$ cat src/rtl/quadrature_encoder_x4.sv
// ---------------------------------------------------------------------------
// quadrature_encoder_x4
//
// Purpose:
//   x4 quadrature decoder with an Avalon-MM register interface. The A/B/Z
//   encoder pins are synchronised and glitch-filtered, then decoded into a
//   signed up/down position counter. A rising edge on Z latches the position
//   and can optionally clear it. Illegal transitions (both A and B changing
//   at once) are flagged and counted.
//
// Parameters:
//   CNT_WIDTH   - position counter width (2..32), read back sign-extended
//   SYNC_STAGES - synchroniser depth on A/B/Z (>=2)
//   FILTER_LEN  - consecutive differing samples needed to move a filtered pin
//   ID_VALUE    - constant returned at address 0
//
// Ports:
//   csi_MCLK_clk          system clock
//   rsi_MRST_reset        asynchronous active-high reset
//   avs_ctrl_*            Avalon-MM slave (1-cycle registered read, no wait)
//   A, B, Z               asynchronous encoder inputs
//   ins_irq_irq           interrupt (only with QUADRATURE_ENCODER_X4_IRQ_EN)
//
// Register map (word addresses):
//   0 ID, 1 CTRL {SOFT_CLR,INVERT_DIR,Z_CLEAR_EN,ENABLE}, 2 POSITION,
//   3 INDEX_LATCH, 4 STATUS {QERR,INDEX_SEEN,DIR}, 5 ERR_COUNT,
//   6 IRQ_MASK (bits 2:1, only with QUADRATURE_ENCODER_X4_IRQ_EN), 7 reads 0.
//
// Build option:
//   `define QUADRATURE_ENCODER_X4_IRQ_EN adds the interrupt port and mask.
// ---------------------------------------------------------------------------
module quadrature_encoder_x4 #(
   parameter int          CNT_WIDTH   = 16,
   parameter int          SYNC_STAGES = 2,
   parameter int          FILTER_LEN  = 4,
   parameter logic [31:0] ID_VALUE    = 32'hEA680004
) (
   input  logic        csi_MCLK_clk,
   input  logic        rsi_MRST_reset,
   input  logic [31:0] avs_ctrl_writedata,
   output logic [31:0] avs_ctrl_readdata,
   input  logic [3:0]  avs_ctrl_byteenable,
   input  logic [2:0]  avs_ctrl_address,
   input  logic        avs_ctrl_write,
   input  logic        avs_ctrl_read,
   output logic        avs_ctrl_waitrequest,
   input  logic        A,
   input  logic        B,
   input  logic        Z
`ifdef QUADRATURE_ENCODER_X4_IRQ_EN
   ,
   output logic        ins_irq_irq
`endif
);

   localparam int FCW = $clog2(FILTER_LEN + 1);

   // Pin bundle, index 0 = A, 1 = B, 2 = Z
   logic [2:0]             pins;
   logic [SYNC_STAGES-1:0] sync_q [3];
   logic [2:0]             syncOut;
   logic [FCW-1:0]         fcnt_q [3];
   logic [2:0]             filt_q;

   logic [1:0]             prevAB_q;
   logic                   zPrev_q;

   logic [2:0]             ctrl_q, ctrl_d;
   logic [CNT_WIDTH-1:0]   position_q, position_d;
   logic [CNT_WIDTH-1:0]   indexLatch_q, indexLatch_d;
   logic                   dir_q, dir_d;
   logic                   indexSeen_q, indexSeen_d;
   logic                   qerr_q, qerr_d;
   logic [15:0]            errCount_q, errCount_d;
   logic [31:0]            readdata_q, readMux;

   logic [1:0]             curAB;
   logic                   enable, zClearEn, invertDir;
   logic                   bothChg, oneChg, stepEn, errEv, zRise, countUp, zClear;
   logic                   wrCtrl, wrStatus, softClr, w1cIdx, w1cErr;
   logic                   unusedBits;

   assign pins                 = {Z, B, A};
   assign avs_ctrl_waitrequest = 1'b0;
   assign avs_ctrl_readdata    = readdata_q;
   assign unusedBits           = ^{avs_ctrl_writedata[31:4], avs_ctrl_byteenable[3:1]};

   // Shift each asynchronous pin through its own synchroniser chain
   always_ff @(posedge csi_MCLK_clk or posedge rsi_MRST_reset) begin
      if (rsi_MRST_reset) begin
         for (int i = 0; i < 3; i++) sync_q[i] <= '0;
      end else begin
         for (int i = 0; i < 3; i++)
            sync_q[i] <= {sync_q[i][SYNC_STAGES-2:0], pins[i]};
      end
   end

   // Last stage of each synchroniser feeds the filter
   always_comb begin
      syncOut = '0;
      for (int i = 0; i < 3; i++) syncOut[i] = sync_q[i][SYNC_STAGES-1];
   end

   // Glitch filter: the output moves only after the synchronised value has
   // disagreed with it for FILTER_LEN cycles in a row; agreeing restarts the count
   always_ff @(posedge csi_MCLK_clk or posedge rsi_MRST_reset) begin
      if (rsi_MRST_reset) begin
         filt_q <= '0;
         for (int i = 0; i < 3; i++) fcnt_q[i] <= '0;
      end else begin
         for (int i = 0; i < 3; i++) begin
            if (syncOut[i] != filt_q[i]) begin
               if (fcnt_q[i] == FCW'(FILTER_LEN - 1)) begin
                  filt_q[i] <= syncOut[i];
                  fcnt_q[i] <= '0;
               end else begin
                  fcnt_q[i] <= fcnt_q[i] + FCW'(1);
               end
            end else begin
               fcnt_q[i] <= '0;
            end
         end
      end
   end

   // Quadrature decode and bus write decode. For a single-bit change in the
   // Gray sequence 00->01->11->10, old A xor new B is 1 exactly when moving forward.
   always_comb begin
      enable    = ctrl_q[0];
      zClearEn  = ctrl_q[1];
      invertDir = ctrl_q[2];
      curAB     = {filt_q[0], filt_q[1]};
      bothChg   = &(curAB ^ prevAB_q);
      oneChg    = (curAB != prevAB_q) && !bothChg;
      stepEn    = enable && oneChg;
      errEv     = enable && bothChg;
      countUp   = (prevAB_q[1] ^ curAB[0]) ^ invertDir;
      zRise     = enable && filt_q[2] && !zPrev_q;
      zClear    = zRise && zClearEn;

      wrCtrl    = avs_ctrl_write && (avs_ctrl_address == 3'd1) && avs_ctrl_byteenable[0];
      wrStatus  = avs_ctrl_write && (avs_ctrl_address == 3'd4) && avs_ctrl_byteenable[0];
      softClr   = wrCtrl && avs_ctrl_writedata[3];
      w1cIdx    = wrStatus && avs_ctrl_writedata[1];
      w1cErr    = wrStatus && avs_ctrl_writedata[2];
   end

   // Next-state for counter and status. SOFT_CLR outranks a Z clear, which in
   // turn swallows any step in the same cycle. Hardware sets beat W1C clears.
   always_comb begin
      ctrl_d       = ctrl_q;
      position_d   = position_q;
      indexLatch_d = indexLatch_q;
      dir_d        = dir_q;
      indexSeen_d  = indexSeen_q;
      qerr_d       = qerr_q;
      errCount_d   = errCount_q;

      if (wrCtrl) ctrl_d = avs_ctrl_writedata[2:0];

      if (softClr) begin
         position_d = '0;
      end else if (zClear) begin
         position_d = '0;
      end else if (stepEn) begin
         position_d = countUp ? position_q + CNT_WIDTH'(1) : position_q - CNT_WIDTH'(1);
         dir_d      = countUp;
      end

      if (softClr)    indexLatch_d = '0;
      else if (zRise) indexLatch_d = position_q;

      if (softClr)     indexSeen_d = 1'b0;
      else if (zRise)  indexSeen_d = 1'b1;
      else if (w1cIdx) indexSeen_d = 1'b0;

      if (softClr)     qerr_d = 1'b0;
      else if (errEv)  qerr_d = 1'b1;
      else if (w1cErr) qerr_d = 1'b0;

      if (softClr)                            errCount_d = '0;
      else if (errEv && errCount_q != 16'hFFFF) errCount_d = errCount_q + 16'd1;
   end

   // State registers; the previous A/B and Z values track the filtered pins
   // every cycle regardless of ENABLE so re-enabling never produces a step
   always_ff @(posedge csi_MCLK_clk or posedge rsi_MRST_reset) begin
      if (rsi_MRST_reset) begin
         prevAB_q     <= 2'b00;
         zPrev_q      <= 1'b0;
         ctrl_q       <= '0;
         position_q   <= '0;
         indexLatch_q <= '0;
         dir_q        <= 1'b0;
         indexSeen_q  <= 1'b0;
         qerr_q       <= 1'b0;
         errCount_q   <= '0;
      end else begin
         prevAB_q     <= curAB;
         zPrev_q      <= filt_q[2];
         ctrl_q       <= ctrl_d;
         position_q   <= position_d;
         indexLatch_q <= indexLatch_d;
         dir_q        <= dir_d;
         indexSeen_q  <= indexSeen_d;
         qerr_q       <= qerr_d;
         errCount_q   <= errCount_d;
      end
   end

`ifdef QUADRATURE_ENCODER_X4_IRQ_EN
   logic [2:1] irqMask_q;
   logic       irq_q;

   // Interrupt mask register and registered interrupt output
   always_ff @(posedge csi_MCLK_clk or posedge rsi_MRST_reset) begin
      if (rsi_MRST_reset) begin
         irqMask_q <= '0;
         irq_q     <= 1'b0;
      end else begin
         if (avs_ctrl_write && (avs_ctrl_address == 3'd6) && avs_ctrl_byteenable[0])
            irqMask_q <= avs_ctrl_writedata[2:1];
         irq_q <= |({qerr_q, indexSeen_q} & irqMask_q);
      end
   end

   assign ins_irq_irq = irq_q;
`endif

   // Read multiplexer; signed casts give the sign-extended readback
   always_comb begin
      readMux = '0;
      case (avs_ctrl_address)
         3'd0: readMux = ID_VALUE;
         3'd1: readMux = {29'd0, ctrl_q};
         3'd2: readMux = 32'($signed(position_q));
         3'd3: readMux = 32'($signed(indexLatch_q));
         3'd4: readMux = {29'd0, qerr_q, indexSeen_q, dir_q};
         3'd5: readMux = {16'd0, errCount_q};
`ifdef QUADRATURE_ENCODER_X4_IRQ_EN
         3'd6: readMux = {29'd0, irqMask_q, 1'b0};
`endif
         default: readMux = '0;
      endcase
   end

   // Registered read data, held between reads
   always_ff @(posedge csi_MCLK_clk or posedge rsi_MRST_reset) begin
      if (rsi_MRST_reset)     readdata_q <= '0;
      else if (avs_ctrl_read) readdata_q <= readMux;
   end

endmodule

$ cat config.mk
export PLATFORM = ihp-sg13g2
export DESIGN_NAME = quadrature_encoder_x4
export DESIGN_NICKNAME = d
export VERILOG_FILES = /design/src/rtl/quadrature_encoder_x4.sv
export SDC_FILE = /design/constraint.sdc
export NUM_CORES = 1
export LEC_CHECK = 0
export ABC_AREA = 1
export CORE_ASPECT_RATIO = 0.5
export CORE_MARGIN = 17
export CORE_UTILIZATION = 62
export DETAILED_ROUTE_END_ITERATION = 8
export DONT_BUFFER_PORTS = 1
export GPL_TIMING_DRIVEN = 0
export PLACE_DENSITY = 0.94
export SYNTH_ARGS = -nofsm -noshare
export SYNTH_HDL_FRONTEND = slang
export SYNTH_SLANG_ARGS = --single-unit
$ cat constraint.sdc
create_clock -name csi_MCLK_clk -period 6.2 [get_ports csi_MCLK_clk]
set_clock_uncertainty 0.2 [all_clocks]
set_input_delay 0.31 -clock csi_MCLK_clk [delete_from_list [all_inputs] [get_ports csi_MCLK_clk]]
set_output_delay 0.31 -clock csi_MCLK_clk [all_outputs]
set_load 0.02 [all_outputs]
$ cat ihp-sg13g2_excerpts/config.mk
# Excerpt of ihp-sg13g2/config.mk
# The design's config.mk overrides what is set with ?=.
export DONT_USE_CELLS += \
sg13g2_lgcp_1 \
sg13g2_sighold \
sg13g2_slgcp_1 \
sg13g2_dfrbp_2
export MIN_ROUTING_LAYER    ?= Metal2
export MAX_ROUTING_LAYER    ?= Metal5
$ cat ihp-sg13g2_excerpts/tech.lef
# Excerpt of ihp-sg13g2/lef/sg13g2_tech.lef
LAYER Metal1
  TYPE ROUTING ;
  DIRECTION HORIZONTAL ;
  PITCH 0.42 ;
  WIDTH 0.16 ;
END Metal1
LAYER Metal2
  TYPE ROUTING ;
  DIRECTION VERTICAL ;
  PITCH 0.48 ;
  WIDTH 0.20 ;
END Metal2
LAYER Metal3
  TYPE ROUTING ;
  DIRECTION HORIZONTAL ;
  PITCH 0.42 ;
  WIDTH 0.20 ;
END Metal3
LAYER Metal4
  TYPE ROUTING ;
  DIRECTION VERTICAL ;
  PITCH 0.48 ;
  WIDTH 0.20 ;
END Metal4
LAYER Metal5
  TYPE ROUTING ;
  DIRECTION HORIZONTAL ;
  PITCH 0.42 ;
  WIDTH 0.20 ;
END Metal5
# Excerpt of ihp-sg13g2/lef/sg13g2_stdcell.lef
SITE CoreSite
  CLASS CORE ;
  SIZE 0.48 BY 3.78 ;
END CoreSite
$ cat ihp-sg13g2_excerpts/setRC.tcl
# Excerpt of ihp-sg13g2/setRC.tcl
# Resistance in kohm and capacitance in pF, per um of wire. Final timing uses extracted values instead.
set_layer_rc -layer Metal2 -resistance 2.53519E-03 -capacitance 1.69121E-04
set_layer_rc -layer Metal3 -resistance 1.54329E-03 -capacitance 1.82832E-04
set_layer_rc -layer Metal4 -resistance 6.31424E-04 -capacitance 1.66454E-04
set_layer_rc -layer Metal5 -resistance 6.84051E-04 -capacitance 8.57431E-05
set_wire_rc -signal -resistance 2.07259E-03 -capacitance 1.73072E-04
set_wire_rc -clock -resistance 2.48603E-03 -capacitance 1.44812E-04
$ cat ihp-sg13g2_excerpts/cells.lib
/* Parts of the Liberty data used for synthesis and timing (excerpt, values as in the source). It
   holds, for a selection of cell families, the type with the most instances after synthesis of the
   first run. It also covers part of the worst setup path after synthesis of the first run. Delay
   tables are given for some arcs of that path, cut to the rows and columns near its slews and
   loads. Other cells, attributes and tables are omitted. */
/* ihp-sg13g2/lib/sg13g2_stdcell_typ_1p20V_25C.lib */
library (sg13g2_stdcell_typ_1p20V_25C) {
  delay_model : table_lookup;
  capacitive_load_unit (1,pf);
  leakage_power_unit : "1pW";
  time_unit : "1ns";
  voltage_unit : "1V";
  input_threshold_pct_fall : 50;
  input_threshold_pct_rise : 50;
  nom_temperature : 25;
  nom_voltage : 1.2;
  output_threshold_pct_fall : 50;
  output_threshold_pct_rise : 50;
  slew_lower_threshold_pct_fall : 20;
  slew_lower_threshold_pct_rise : 20;
  slew_upper_threshold_pct_fall : 80;
  slew_upper_threshold_pct_rise : 80;
  operating_conditions (sg13g2_stdcell_typ_1p20V_25C) {
    process : 1;
    temperature : 25;
    voltage : 1.2;
  }
  lu_table_template (TIMING_DELAY_7x7ds1) {
    variable_1 : input_net_transition;
    variable_2 : total_output_net_capacitance;
  }
  cell (sg13g2_and2_2) {
    area : 10.8864;
    pin (X) {
      direction : "output";
      function : "(A*B)";
      timing () {
        related_pin : "A";
        timing_sense : positive_unate;
        timing_type : combinational;
        cell_fall (TIMING_DELAY_7x7ds1) {
          index_1 ("0.0186, 0.0966, 0.174");
          index_2 ("0.001, 0.0468, 0.078");
          values ( \
            "0.0697202, 0.133796, 0.169138", \
            "0.107872, 0.173003, 0.208541", \
            "0.134047, 0.201221, 0.236696" \
          );
        }
      }
    }
    pin (A) {
      direction : "input";
      capacitance : 0.00253864;
    }
    pin (B) {
      direction : "input";
      capacitance : 0.00255322;
    }
  }
  cell (sg13g2_dfrbpq_1) {
    area : 48.9888;
    cell_leakage_power : 510.516;
    pin (Q) {
      direction : "output";
      function : "IQ";
      timing () {
        related_pin : "CLK";
        timing_sense : non_unate;
        timing_type : rising_edge;
        cell_rise (TIMING_DELAY_7x7ds1) {
          index_1 ("0.0186, 0.0966");
          index_2 ("0.001, 0.0234");
          values ( \
            "0.156312, 0.221556", \
            "0.193883, 0.259702" \
          );
        }
      }
    }
    pin (CLK) {
      direction : "input";
      capacitance : 0.00276968;
    }
    pin (D) {
      direction : "input";
      capacitance : 0.00141962;
    }
    pin (RESET_B) {
      direction : "input";
      capacitance : 0.00508666;
    }
    ff (IQ,IQN) {
      clear : "RESET_B'";
      clocked_on : "CLK";
      next_state : "D";
    }
  }
  cell (sg13g2_inv_1) {
    area : 5.4432;
    cell_leakage_power : 63.0032;
    pin (Y) {
      direction : "output";
      function : "!(A)";
    }
    pin (A) {
      direction : "input";
      capacitance : 0.00286745;
    }
  }
  cell (sg13g2_nand2_1) {
    area : 7.2576;
    cell_leakage_power : 81.2456;
    pin (Y) {
      direction : "output";
      function : "!(A*B)";
    }
    pin (A) {
      direction : "input";
      capacitance : 0.00288593;
    }
    pin (B) {
      direction : "input";
      capacitance : 0.00297812;
    }
  }
  cell (sg13g2_nand3_1) {
    area : 9.072;
    pin (Y) {
      direction : "output";
      function : "!(A*B*C)";
      timing () {
        related_pin : "A";
        timing_sense : negative_unate;
        timing_type : combinational;
        cell_fall (TIMING_DELAY_7x7ds1) {
          index_1 ("0.0186, 0.0966");
          index_2 ("0.001, 0.0234, 0.039");
          values ( \
            "0.0439296, 0.180243, 0.273306", \
            "0.0694206, 0.217081, 0.310674" \
          );
        }
      }
    }
    pin (A) {
      direction : "input";
      capacitance : 0.00287977;
    }
    pin (B) {
      direction : "input";
      capacitance : 0.00300949;
    }
    pin (C) {
      direction : "input";
      capacitance : 0.00297917;
    }
  }
  cell (sg13g2_nor2_1) {
    area : 7.2576;
    cell_leakage_power : 82.9235;
    pin (Y) {
      direction : "output";
      function : "!(A+B)";
    }
    pin (A) {
      direction : "input";
      capacitance : 0.00304068;
    }
    pin (B) {
      direction : "input";
      capacitance : 0.00291906;
    }
  }
  cell (sg13g2_nor2_2) {
    area : 10.8864;
    pin (Y) {
      direction : "output";
      function : "!(A+B)";
      timing () {
        related_pin : "B";
        timing_sense : negative_unate;
        timing_type : combinational;
        cell_fall (TIMING_DELAY_7x7ds1) {
          index_1 ("0.0186, 0.0966");
          index_2 ("0.001, 0.0234");
          values ( \
            "0.0197571, 0.0476104", \
            "0.0386333, 0.0870498" \
          );
        }
      }
    }
    pin (A) {
      direction : "input";
      capacitance : 0.00580332;
    }
    pin (B) {
      direction : "input";
      capacitance : 0.00560432;
    }
  }
}
---- Word-level counts from Yosys, hierarchy flattened ----
Index checks and enable logic that the tools add are counted.
operators by class
  $add $sub $neg .......................... 6
  equal/unequal tests ..................... 13
  muxes and demuxes ....................... 21
  bitwise logic cells ..................... 5
  reductions and logical operators ........ 27
operators by type and width
  kind                                                                    number
  32-bit one-hot mux with 6 select lines                                  1
  16-bit two-way mux                                                      8
  16-bit by 1-bit adder with 16-bit output (second input constant)        2
  3-bit two-way mux                                                       6
  16-bit != test (second input constant)                                  1
  16-bit by 1-bit subtractor with 16-bit output (second input constant)   1
  3-bit by 2-bit equality test with 1-bit output (second input constant)  5
  1-bit logical AND                                                       14
  3-bit by 1-bit adder with 3-bit output (second input constant)          3
  3-bit nonzero test                                                      3
  2-bit AND reduction                                                     4
  3-bit equality test (second input constant)                             2
  1-bit two-way mux                                                       6
  2-bit nonzero test                                                      2
  3-bit by 1-bit equality test with 1-bit output (second input constant)  1
  3-bit logical NOT                                                       1
  1-bit != test                                                           3
  3-bit AND reduction                                                     1
  1-bit logical NOT                                                       2
  2-bit != test                                                           1
  1-bit NOT                                                               2
  1-bit bitwise XOR                                                       2
  2-bit bitwise XOR                                                       1
word-level totals
  flip-flop bits (word level) ............. 107
  bits of input ports ..................... 46
  output and inout port bits .............. 33
  logic and storage cells ................. 91

---- Longest topological paths before layout ----
Gate-level depths: netlist of the first run.
  depth in word-level cells ............... 8
  mapped depth ............................ 22
  depth with buffers taken out ............ 22

---- Worst setup path before layout of the first run ----
OpenSTA, ideal clock, no wires.
  path kind ............................... register -> register
  start point ............................. register ctrl_q[2]
  end point ............................... register position_q[14]
  arrival time ............................ 1.651 ns
  slack ................................... 4.230 ns
  stages on the path, launching flop included .. 23
  period minus slack after synthesis ...... 1.970 ns
  path through ............................ dfrbpq_1 -> xor2_1 -> nand2_2 -> nand2_2 -> buf_8 -> nor2_2 -> nor2_1 -> nand3_1 -> nand2_2 -> nand3_1 -> nand2_2 -> nand3_1 -> nand2_2 -> nand3_1 -> nand2_2 -> nand2_2 -> and2_2 -> nor2_2 -> nand2b_2 -> nand2_1 -> nand2_2 -> nand3_1 -> nand2_1
between the ends
  word-level cells in the longest chain between the ends .. 5
ends and longest elaborated chain
  what                    line  source
  start, declared         68    logic [2:0] ctrl_q, ctrl_d;
  start signal, assigned  201   ctrl_q <= ctrl_d;
  1-bit bitwise XOR       137   countUp = (prevAB_q[1] ^ curAB[0]) ^ invertDir;
  16-bit two-way mux      166   position_d = countUp ? position_q + CNT_WIDTH'(1) : position_q - CNT_WIDTH'(1);
  16-bit two-way mux      165   end else if (stepEn) begin
  16-bit two-way mux      163   end else if (zClear) begin
  16-bit two-way mux      161   if (softClr) begin
  end signal, assigned    202   position_q <= position_d;
  end, declared           69    logic [CNT_WIDTH-1:0] position_q, position_d;
No other way between the ends. The select of a mux whose other input is x is not followed.
A chain may end at the register's enable or synchronous reset.

---- Final worst setup path of the first run ----
  start point ............................. register ctrl_q[2]
  end point ............................... register position_q[15]
Same word-level chain as after synthesis.

---- Use of the excerpt's cells after synthesis of the first run ----
instances and area
  cell                           number  total area (sq um)
  dfrbpq_1                       93      4,556.0
  inv_1                          82      446.3
  nor2_1                         67      486.3
  nand2_1                        47      341.1
  nand3_1                        24      217.7
  nor2_2                         5       54.4
  and2_2                         1       10.9
  types not in the excerpt (26)  218     2,272.3
  all cells                      537     8,385.0

---- Worst setup path after synthesis of the first run, arc by arc ----
OpenSTA, ideal clock, no wires.
start of the path
  path kind ............................... register -> register
  launch clock arrival .................... 0.0000 ns
arcs
  cell      pins    edges       slew at the input (ns)  load capacitance (pF)  cell delay (ns)
  dfrbpq_1  CLK->Q  rise->rise  0.0000                  0.0175                 0.1954
  xor2_1    A->X    rise->rise  0.0806                  0.0057                 0.1290
  nand2_2   A->Y    rise->fall  0.0786                  0.0142                 0.0774
  nand2_2   A->Y    fall->rise  0.0632                  0.0231                 0.0697
  buf_8     A->X    rise->rise  0.0670                  0.0441                 0.0964
  nor2_2    B->Y    rise->fall  0.0372                  0.0061                 0.0318
  nor2_1    A->Y    fall->rise  0.0310                  0.0089                 0.0924
  nand3_1   C->Y    rise->fall  0.0934                  0.0055                 0.1101
  nand2_2   A->Y    fall->rise  0.0900                  0.0111                 0.0569
  nand3_1   A->Y    rise->fall  0.0459                  0.0055                 0.0810
  nand2_2   A->Y    fall->rise  0.0737                  0.0111                 0.0520
  nand3_1   A->Y    rise->fall  0.0428                  0.0055                 0.0799
  nand2_2   A->Y    fall->rise  0.0768                  0.0111                 0.0529
  nand3_1   A->Y    rise->fall  0.0434                  0.0055                 0.0801
  nand2_2   A->Y    fall->rise  0.0768                  0.0092                 0.0493
  nand2_2   A->Y    rise->fall  0.0397                  0.0079                 0.0495
  and2_2    A->X    fall->fall  0.0453                  0.0083                 0.0931
  nor2_2    B->Y    fall->rise  0.0296                  0.0080                 0.0557
  nand2b_2  B->Y    rise->fall  0.0524                  0.0057                 0.0479
  nand2_1   A->Y    fall->rise  0.0362                  0.0057                 0.0419
  nand2_2   A->Y    rise->fall  0.0409                  0.0028                 0.0380
  nand3_1   A->Y    fall->rise  0.0258                  0.0029                 0.0334
  nand2_1   A->Y    rise->fall  0.0360                  0.0014                 0.0371
end of the path
  arrival time ............................ 1.6510 ns
  data required time ...................... 5.8806 ns
  slack ................................... 4.2296 ns

==> out/results.tsv, run 1 <==
metric	value	unit
run status	complete, but fails checks	
failing checks	max-fanout violations	
Die W	198	um
DRC Markers	0	
switching power share of the total	0.323	
GRT Residual Overflow	0	
setup bufs post-CTS	0	
core region area	13000	um2
Cells after Synth	537	
startpoint types	flop	
max-fanout violation count	1	
clock buffer depth	2	
CTS Sinks	93	
LEAKAGE	0.307	uW
synth top area cells	dfrbpq_1 (54%), nor2_1 (5.8%), inv_1 (5.3%)	
Non-Filler Instances	600	
CTS tree	built	
fin nets	645	
multi-input logic area	3070	um2
Vias	4298	
Switch Pwr	877	uW
I/O Pins	79	
P per Cell Area	284	nW/um2
clock slew seen by the registers of the worst setup and hold paths	0.03	ns
Layout area overhead	14.1	%
top cells by instance count after synthesis	dfrbpq_1 (93), inv_1 (82), nor2_1 (67)	
worst hold path type	primary input to flop	
Yosys top cell by area	dfrbpq_1	
Routed WL per cell	30.8	um
synthesis-stage register bit count	93	
Setup violations, final	0	
initial core utilization	0.644	
Logic pwr share	0.333	
row count	21	
Syn Nets	583	
synthesized area	8390	um2
worst vdd ir	2990	uV
global-route wire length before repair	28.9	mm
Distinct cells, synth	33	
Sequential Power Share	0.457	
most numerous cell in the Yosys netlist	dfrbpq_1	
CTS buffer count	17	
critical path endpoint category	flop	
placed insts	568	
post-synthesis sequential area ratio	0.543	
Initial DRT Pass Iterations	5	
Reg area	4560	um2
Final Max Tran Viols	0	
GRT Total Usage	0.110	
Clk Latency, worst-skew pair	0.30	ns
critical path peak fanout	8	
Routed Wire Length	18.5	mm
RSZ-0062 raised after global routing	no	
antenna violations before repair	0	
post-layout util	0.735	
well-tap cell count	0	
vias in the first global route	4003	
critical path type	flop to flop	
Post-DP HPWL	12.1	mm
Fillers	457	
Post-DRT Antenna Nets	0	
Max Cap Viol	0	
GPL Wtd Cong	0.452	
Antenna diodes	0	
share of the synthesized area in the top cell type	0.543	
worst path arrival time	2.53	ns
setup tns final	0	ns
total power	2720	uW
minimum clock period after layout	2.56	ns
Fmax achieved	0.391	GHz
H-tree level count	4	
clock share of power	0.210	
Ys Warns	1	
worst slew pin tran	0.424	ns
share of cells above drive strength 1	0.0783	
port buffer count	0	
Die Y	116	um
drt initial violations	545	
Avg Vias per Cell	7.16	
Slew Limit Headroom	0.831	
maximum number of pins on one net before global-route repair	17	
top_reg_cell synth	dfrbpq_1	
Pint	1840	uW
syn_area_per_cell	15.6	um2
Req. time, crit path	6.17	ns
Die ar.	23100	um2
final period utilization	0.413	
Hold Vio Cnt, Final	0	
Root Buffer Master	buf_8	
final timing paths:
kind                                     to  slack [ns]                   from  depth (start not counted)
setup / recovery             position_q[15]        3.64              ctrl_q[2]                         22
hold / removal                  indexSeen_q        0.03  avs_ctrl_writedata[1]                          3
setup reg to reg             position_q[15]        3.64              ctrl_q[2]                         22
hold reg to reg                     zPrev_q        0.06              filt_q[2]                          0
max in group asynchronous  indexLatch_q[12]        4.92         rsi_MRST_reset                          5
min in group asynchronous       prevAB_q[0]        0.11         rsi_MRST_reset                          2
power groups by stage:
stage               clock, uW  sequential (uW)  combinational (uW)
floorplan                   0             1200                 666
global placement            0             1230                 770
detailed placement          0             1230                 833
CTS                       572             1230                 868
global route              599             1250                 995
finish                    571             1240                 904
worst max-delay path: stages (launching register included):
cell      delay [ns]
dfrbpq_1        0.25
xor2_1          0.15
nand2_2         0.09
nand2_2         0.08
buf_8           0.10
buf_1           0.20
nand2_2         0.09
o21ai_1         0.11
nand3_1         0.13
nand2_2         0.07
nand3_1         0.11
nand2_2         0.08
nand3_1         0.10
nand2_2         0.07
nand3_1         0.10
nand2_2         0.06
nand2_2         0.06
nand3_1         0.07
nand2_2         0.08
nand2_2         0.04
nand3_1         0.07
nand2_1         0.04
nor2b_2         0.10
cells in the final DEF, fill, tap and decap left out, drive strengths merged, types with 3 or more instances in the layout:
| master | synthesis | final |
|---|---|---|
| nor2 | 72 | 72 |
| xnor2 | 12 | 12 |
| nand2 | 59 | 59 |
| nand4 | 4 | 4 |
| a221oi | 3 | 3 |
| mux2 | 4 | 4 |
| a21o | 6 | 6 |
| nand3b | 3 | 3 |
| dfrbpq | 93 | 93 |
| nor3 | 19 | 19 |
| xor2 | 7 | 7 |
| nor2b | 6 | 6 |
| o21ai | 45 | 45 |
| buf | 31 | 79 |
| a22oi | 30 | 30 |
| inv | 85 | 88 |
| nand3 | 24 | 24 |
| dlygate4sd3 | 0 | 12 |
| a21oi | 27 | 27 |
layout make-up:
type,instances,share of cell area
Sequential cell,93,0.476
Buffer,31,0.0288
Clock inverter,3,0.00171
Timing Repair Buffer,43,0.0440
Inverter,85,0.0497
Tie cell,1,0.000758
Multi-Input combinational cell,327,0.321
Clock buffer,17,0.0783
logic make-up after synthesis:
logic type | Yosys count | share of synthesized area
AND/OR/NAND/NOR | 193 | 0.192
buffers and inverters | 116 | 0.0896
AO/OA/AOI/OAI | 111 | 0.132
flip-flops | 93 | 0.543
XOR/XNOR | 19 | 0.0329
multiplexers | 4 | 0.00887
other | 1 | 0.000866
per-layer routing:
metal / wire length (um) / vias up / global-route usage
Metal2: 8430 / 1934 / 0.278
Metal1: - / 1939 / -
Metal3: 7700 / 401 / 0.161
Metal5: 93 / - / 0
Metal4: 2280 / 24 / 0.0142
registers in the layout, indices dropped and copies added (netlist names):
signal	cells
avs_ctrl_readdata	18
errCount_q	16
indexLatch_q	16
position_q	16
fcnt_q	9
ctrl_q	3
filt_q	3
syncOut	3
sync_q	3
prevAB_q	2
dir_q	1
indexSeen_q	1
qerr_q	1
zPrev_q	1
what timing repair did:
action	in CTS	in global routing
hold endpoints to repair	10	0
hold buffers	12	0
gates resized for setup	0	0
per-stage QoR:
stage | area [um2] | setup WS [ns] | hold slack (ns)
5_1_grt | 9570 | 3.43 | 0.0219
6_report | 9570 | 3.64 | 0.0281
3_3_place_gp | 8390 | 3.31 | -0.0157
2_1_floorplan | 8390 | 3.88 | -0.0164
3_5_place_dp | 8610 | 3.74 | -0.0158
4_1_cts | 9570 | 3.69 | 0.0181
Note: power is estimated with default switching activity, not from simulation.
==> run 2: changes to the inputs <==
Clock period 6.2 ns to 2.43 ns, I/O delays scaled along.
==> run 2 against run 1 <==
Effect of this change: the flow still finishes with violations (max-fanout violations); hold slack worse by 0.014 ns; flip-flop and latch count stayed put; critical path depth is 7 lower; first-iteration DRC count is 34% higher; worst setup slack worse by 3.6 ns; sequential share of layout area is 2.1 points lower; cell area is 4.7% higher; register-to-register slack worse by 3.6 ns; sequential power grew to 2.6 times the previous value; routed wire length is 26% higher; non-clock buffer count is 32 higher; critical path type is now primary input to flop; critical endpoint is now indexLatch_q[5]; largest power group unchanged; highest routed layer unchanged.
==> out/results.tsv, run 2 (same netlist as run 1, synthesis figures left out) <==
metric	value	unit
worst path arrival time	2.35	ns
row count	21	
placed insts	568	
Root Buffer Master	buf_8	
Fillers	400	
CTS Sinks	93	
critical path type	primary input to flop	
most common cell after layout, fill and taps aside	dfrbpq_1	
max-fanout violation count	1	
Slew Limit Headroom	0.847	
critical path peak fanout	8	
uppermost layer routed	Metal5	
clock slew seen by the registers of the worst setup and hold paths	0.03	ns
Routed WL per cell	36.8	um
routed wl Metal3	8.76	mm
Post-DRT Antenna Nets	0	
I/O Pins	79	
Vias	4969	
GPL Wtd Cong	0.452	
CTS buffer count	17	
H-tree level count	4	
Final Max Tran Viols	0	
initial core utilization	0.644	
GRT Residual Overflow	0	
run status	complete, but fails checks	
Req. time, crit path	2.38	ns
Antenna diodes	0	
DRC Markers	0	
Die ar.	23100	um2
GRT Total Usage	0.127	
reg2reg setup slack	0.04	ns
Die Y	116	um
share of cells above drive strength 1	0.101	
critical path endpoint category	flop	
failing checks	max-fanout violations	
worst vdd ir	9340	uV
Clk Latency, worst-skew pair	0.30	ns
Post-DP HPWL	12.1	mm
worst hold path type	primary input to flop	
startpoint types	primary input	
minimum clock period after layout	2.40	ns
placed instance area	8610	um2
Max Cap Viol	0	
Metal4 wire length	4.64	mm
Avg Vias per Cell	7.86	
max reg flops	18	
P per Cell Area	736	nW/um2
Layout area overhead	19.5	%
post-route cell area	10000	um2
vias in the first global route	4304	
global-route wire length before repair	32.7	mm
drt initial violations	730	
maximum number of pins on one net before global-route repair	17	
antenna violations before repair	0	
fin nets	677	
Initial DRT Pass Iterations	5	
Setup violations, final	0	
core region area	13000	um2
Die W	198	um
final period utilization	0.987	
well-tap cell count	0	
LEAKAGE	0.293	uW
Hold Vio Cnt, Final	0	
Non-Filler Instances	632	
most frequent cells in the layout	dfrbpq_1 (89), inv_1 (85), buf_1 (67)	
port buffer count	0	
WL Metal2	9.44	mm
CTS tree	built	
Fmax achieved	0.417	GHz
worst slew pin tran	0.385	ns
Worst Hold Slack	0.0145	ns
Routed Wire Length	23.3	mm
clock buffer depth	2	
-- run 2: cell count changes in the layout (fill, tap and decap cells not counted), moves of 3 or more --
cell / change
buf_1: +9
buf_2: +5
dfrbpq_1: -4
dfrbpq_2: +4
dlygate4sd3_1: +16
nor2_1: -3
nor2_2: +3
-- run 2: layer usage --
layer / vias up / global-route usage
Metal4: 60 / 0.0253
Metal5: - / 0
Metal2: 2236 / 0.325
Metal3: 666 / 0.176
Metal1: 2007 / -
-- run 2: worst paths after layout --
path                       cells after the start           startpoint                to
setup reg to reg                              22            ctrl_q[2]    position_q[15]
setup / recovery                              15  avs_ctrl_address[0]   indexLatch_q[5]
max in group asynchronous                      6       rsi_MRST_reset  indexLatch_q[10]
min in group asynchronous                      3       rsi_MRST_reset       prevAB_q[0]
hold reg to reg                                0            filt_q[1]       prevAB_q[0]
hold / removal                                 1                    B         sync_q[2]
-- run 2: metrics by stage --
stage          worst slack (ns)  utilization  TNS, ns  total power [uW]
2_1_floorplan             0.296            -        0              4760
5_1_grt                  -0.102        0.769   -0.246              7640
4_1_cts                 0.00375        0.755        0              6850
6_report                 0.0310        0.769        0              7380
3_3_place_gp             -0.271        0.644   -22.21              5100
3_5_place_dp            -0.0195        0.661  -0.0388              5270
-- run 2: area by class of cell --
class                           instances  area, um2  share of cell area
Inverter                               85        475              0.0474
Sequential cell                        93       4560               0.455
Clock buffer                           17        749              0.0748
Timing Repair Buffer                   75        829              0.0827
Tie cell                                1       7.26            0.000724
Multi-Input combinational cell        327       3110               0.310
Buffer                                 31        278              0.0277
Clock inverter                          3       16.3             0.00163
-- run 2: repair_timing --
item / in CTS / in global routing
setup buffers: 0 / 16
hold endpoints to repair: 25 / 0
hold buffers: 28 / 0
resized for setup: 1 / 19
endpoints found under the setup margin: 3 / 35
pin swaps: 0 / 4
-- run 2: critical path: stages --
cell           delay, ns
dlygate4sd3_1       0.39
inv_1               0.09
nor2_2              0.11
nand2_1             0.09
inv_1               0.11
nand3_1             0.10
buf_1               0.15
nor2b_1             0.11
buf_1               0.12
buf_2               0.16
inv_1               0.13
nand2_1             0.18
buf_1               0.17
buf_2               0.17
o21ai_1             0.13
-- run 2: where the power goes --
part	total (uW)	switching (uW)	internal, uW
sequential	3200	365	2830
clock	1490	499	990
combinational	2690	1700	991
==> run 3: changes to the inputs <==
Settings changed: CORE_UTILIZATION 62 to 43, PLACE_DENSITY 0.94 to 0.72.
==> run 3 against run 2 <==
Effect of this change: final cell count up 2.2%; critical path depth up 11; combinational power down 13%; highest routed layer unchanged; flip-flop and latch count unchanged; clock-buffer cell count unchanged; the flow still finishes with violations (max-fanout violations); core utilization down 23 points.
==> out/results.tsv, run 3 (same netlist as run 1, synthesis figures left out) <==
metric	value	unit
DRC Markers	0	
RSZ-0062 raised after global routing	yes	
Req. time, crit path	2.40	ns
Clk Latency, worst-skew pair	0.30	ns
Vias	4058	
well-tap cell count	0	
Hold Vio Cnt, Final	0	
Routed WL per cell	27.2	um
minimum clock period after layout	2.42	ns
most frequent cells in the layout	dfrbpq_1 (92), buf_1 (87), inv_1 (85)	
GPL Wtd Cong	0.448	
Layout area overhead	20.1	%
global-route wire length before repair	25.8	mm
Top delay family on crit path	buffers and inverters	
Die Y	133	um
Fmax achieved	0.413	GHz
critical path endpoint category	flop	
drt initial violations	317	
Non-Filler Instances	646	
total power	6940	uW
Routed Wire Length	17.6	mm
worst hold path type	primary input to flop	
H-tree level count	4	
WL Metal2	9.18	mm
final period utilization	0.997	
clock buffer depth	2	
P per Cell Area	689	nW/um2
maximum number of pins on one net before global-route repair	17	
CTS buffer count	17	
reg2reg start	ctrl_q[2]	
failing checks	max-fanout violations	
Metal3 usage in global routing	0.112	
critical path peak fanout	4	
clock slew seen by the registers of the worst setup and hold paths	0.03	ns
run status	complete, but fails checks	
vias in the first global route	3870	
max reg flops	18	
share of cells above drive strength 1	0.0851	
Worst Hold Slack	0.0244	ns
Initial DRT Pass Iterations	4	
core region area	18600	um2
worst slew pin tran	0.391	ns
grt Metal2 use	0.190	
placed insts	568	
Root Buffer Master	buf_8	
worst path arrival time	2.39	ns
Final Max Tran Viols	0	
Max Cap Viol	0	
row count	25	
GRT Total Usage	0.0732	
Crit path largest cell delay	0.23	ns
Post-DP HPWL	12.2	mm
hold depth	1	
Critical Path Source	ctrl_q[2]	
GRT Residual Overflow	0	
CTS tree	built	
Avg Vias per Cell	6.28	
initial core utilization	0.451	
I/O Pins	79	
Post-DRT Antenna Nets	0	
port buffer count	0	
max-fanout violation count	1	
worst vdd ir	18100	uV
Slew Limit Headroom	0.844	
routed wl Metal3	7.37	mm
startpoint types	flop	
fin nets	691	
Setup violations, final	0	
Die W	231	um
Metal4 usage	0	
Hold Crit Start	A	
critical path type	flop to flop	
antenna violations before repair	0	
Reg2Reg Depth	26	
Antenna diodes	0	
LEAKAGE	0.604	uW
most common cell after layout, fill and taps aside	dfrbpq_1	
Critical path buffers and inverters	23	
Levels on crit path	26	
Die ar.	30700	um2
CP dominant cell by count	buf_1	
Metal4 wire length	996	um
CTS Sinks	93	
slowest cell on the critical path	dfrbpq_2	
most crowded layer after global routing	Metal2	
[run 3: power breakdown]
group | internal (uW) | switching (uW)
sequential | 2830 | 313
clock | 988 | 455
combinational | 987 | 1370
total | 4800 | 2130
[run 3: timing repair]
item	CTS	global route
resized for setup	1	9
endpoints found under the setup margin	3	14
setup buffers	0	34
endpoints found under the hold margin	23	0
pin swaps	0	8
hold buffers	25	0
[run 3: final timing paths]
path,end,slack [ns]
min in group asynchronous,indexSeen_q,0.05
max in group asynchronous,fcnt_q[8],1.29
hold / removal,sync_q[4],0.02
hold reg to reg,zPrev_q,0.04
setup / recovery,avs_ctrl_readdata[2],0.008
setup reg to reg,avs_ctrl_readdata[2],0.008
[run 3: layout make-up]
type,instances,area [um2]
tie cells,1,7.26
flip-flops and latches,93,4560
fillers,1004,8530
plain buffers,31,276
clock inverters,3,16.3
repair buffers,89,894
inverters,85,475
clock buffers,17,749
multi-input cells,327,3090
[run 3: per-stage QoR]
stage               instance area [um2]   util  worst slack, ns  setup TNS [ns]
floorplan                          8390      -            0.296               0
CTS                                9790  0.526          0.00736               0
global placement                   8390  0.451           -0.322          -27.59
detailed placement                 8610  0.463         -0.00954         -0.0175
finish                            10100  0.541          0.00803               0
global route                      10100  0.541          -0.0902          -0.164
[run 3: routing by layer]
| layer | share of wire | vias up |
|---|---|---|
| Metal1 | - | 2040 |
| Metal2 | 0.52 | 1845 |
| Metal3 | 0.42 | 169 |
| Metal4 | 0.057 | 4 |
| Metal5 | 0.0011 | - |
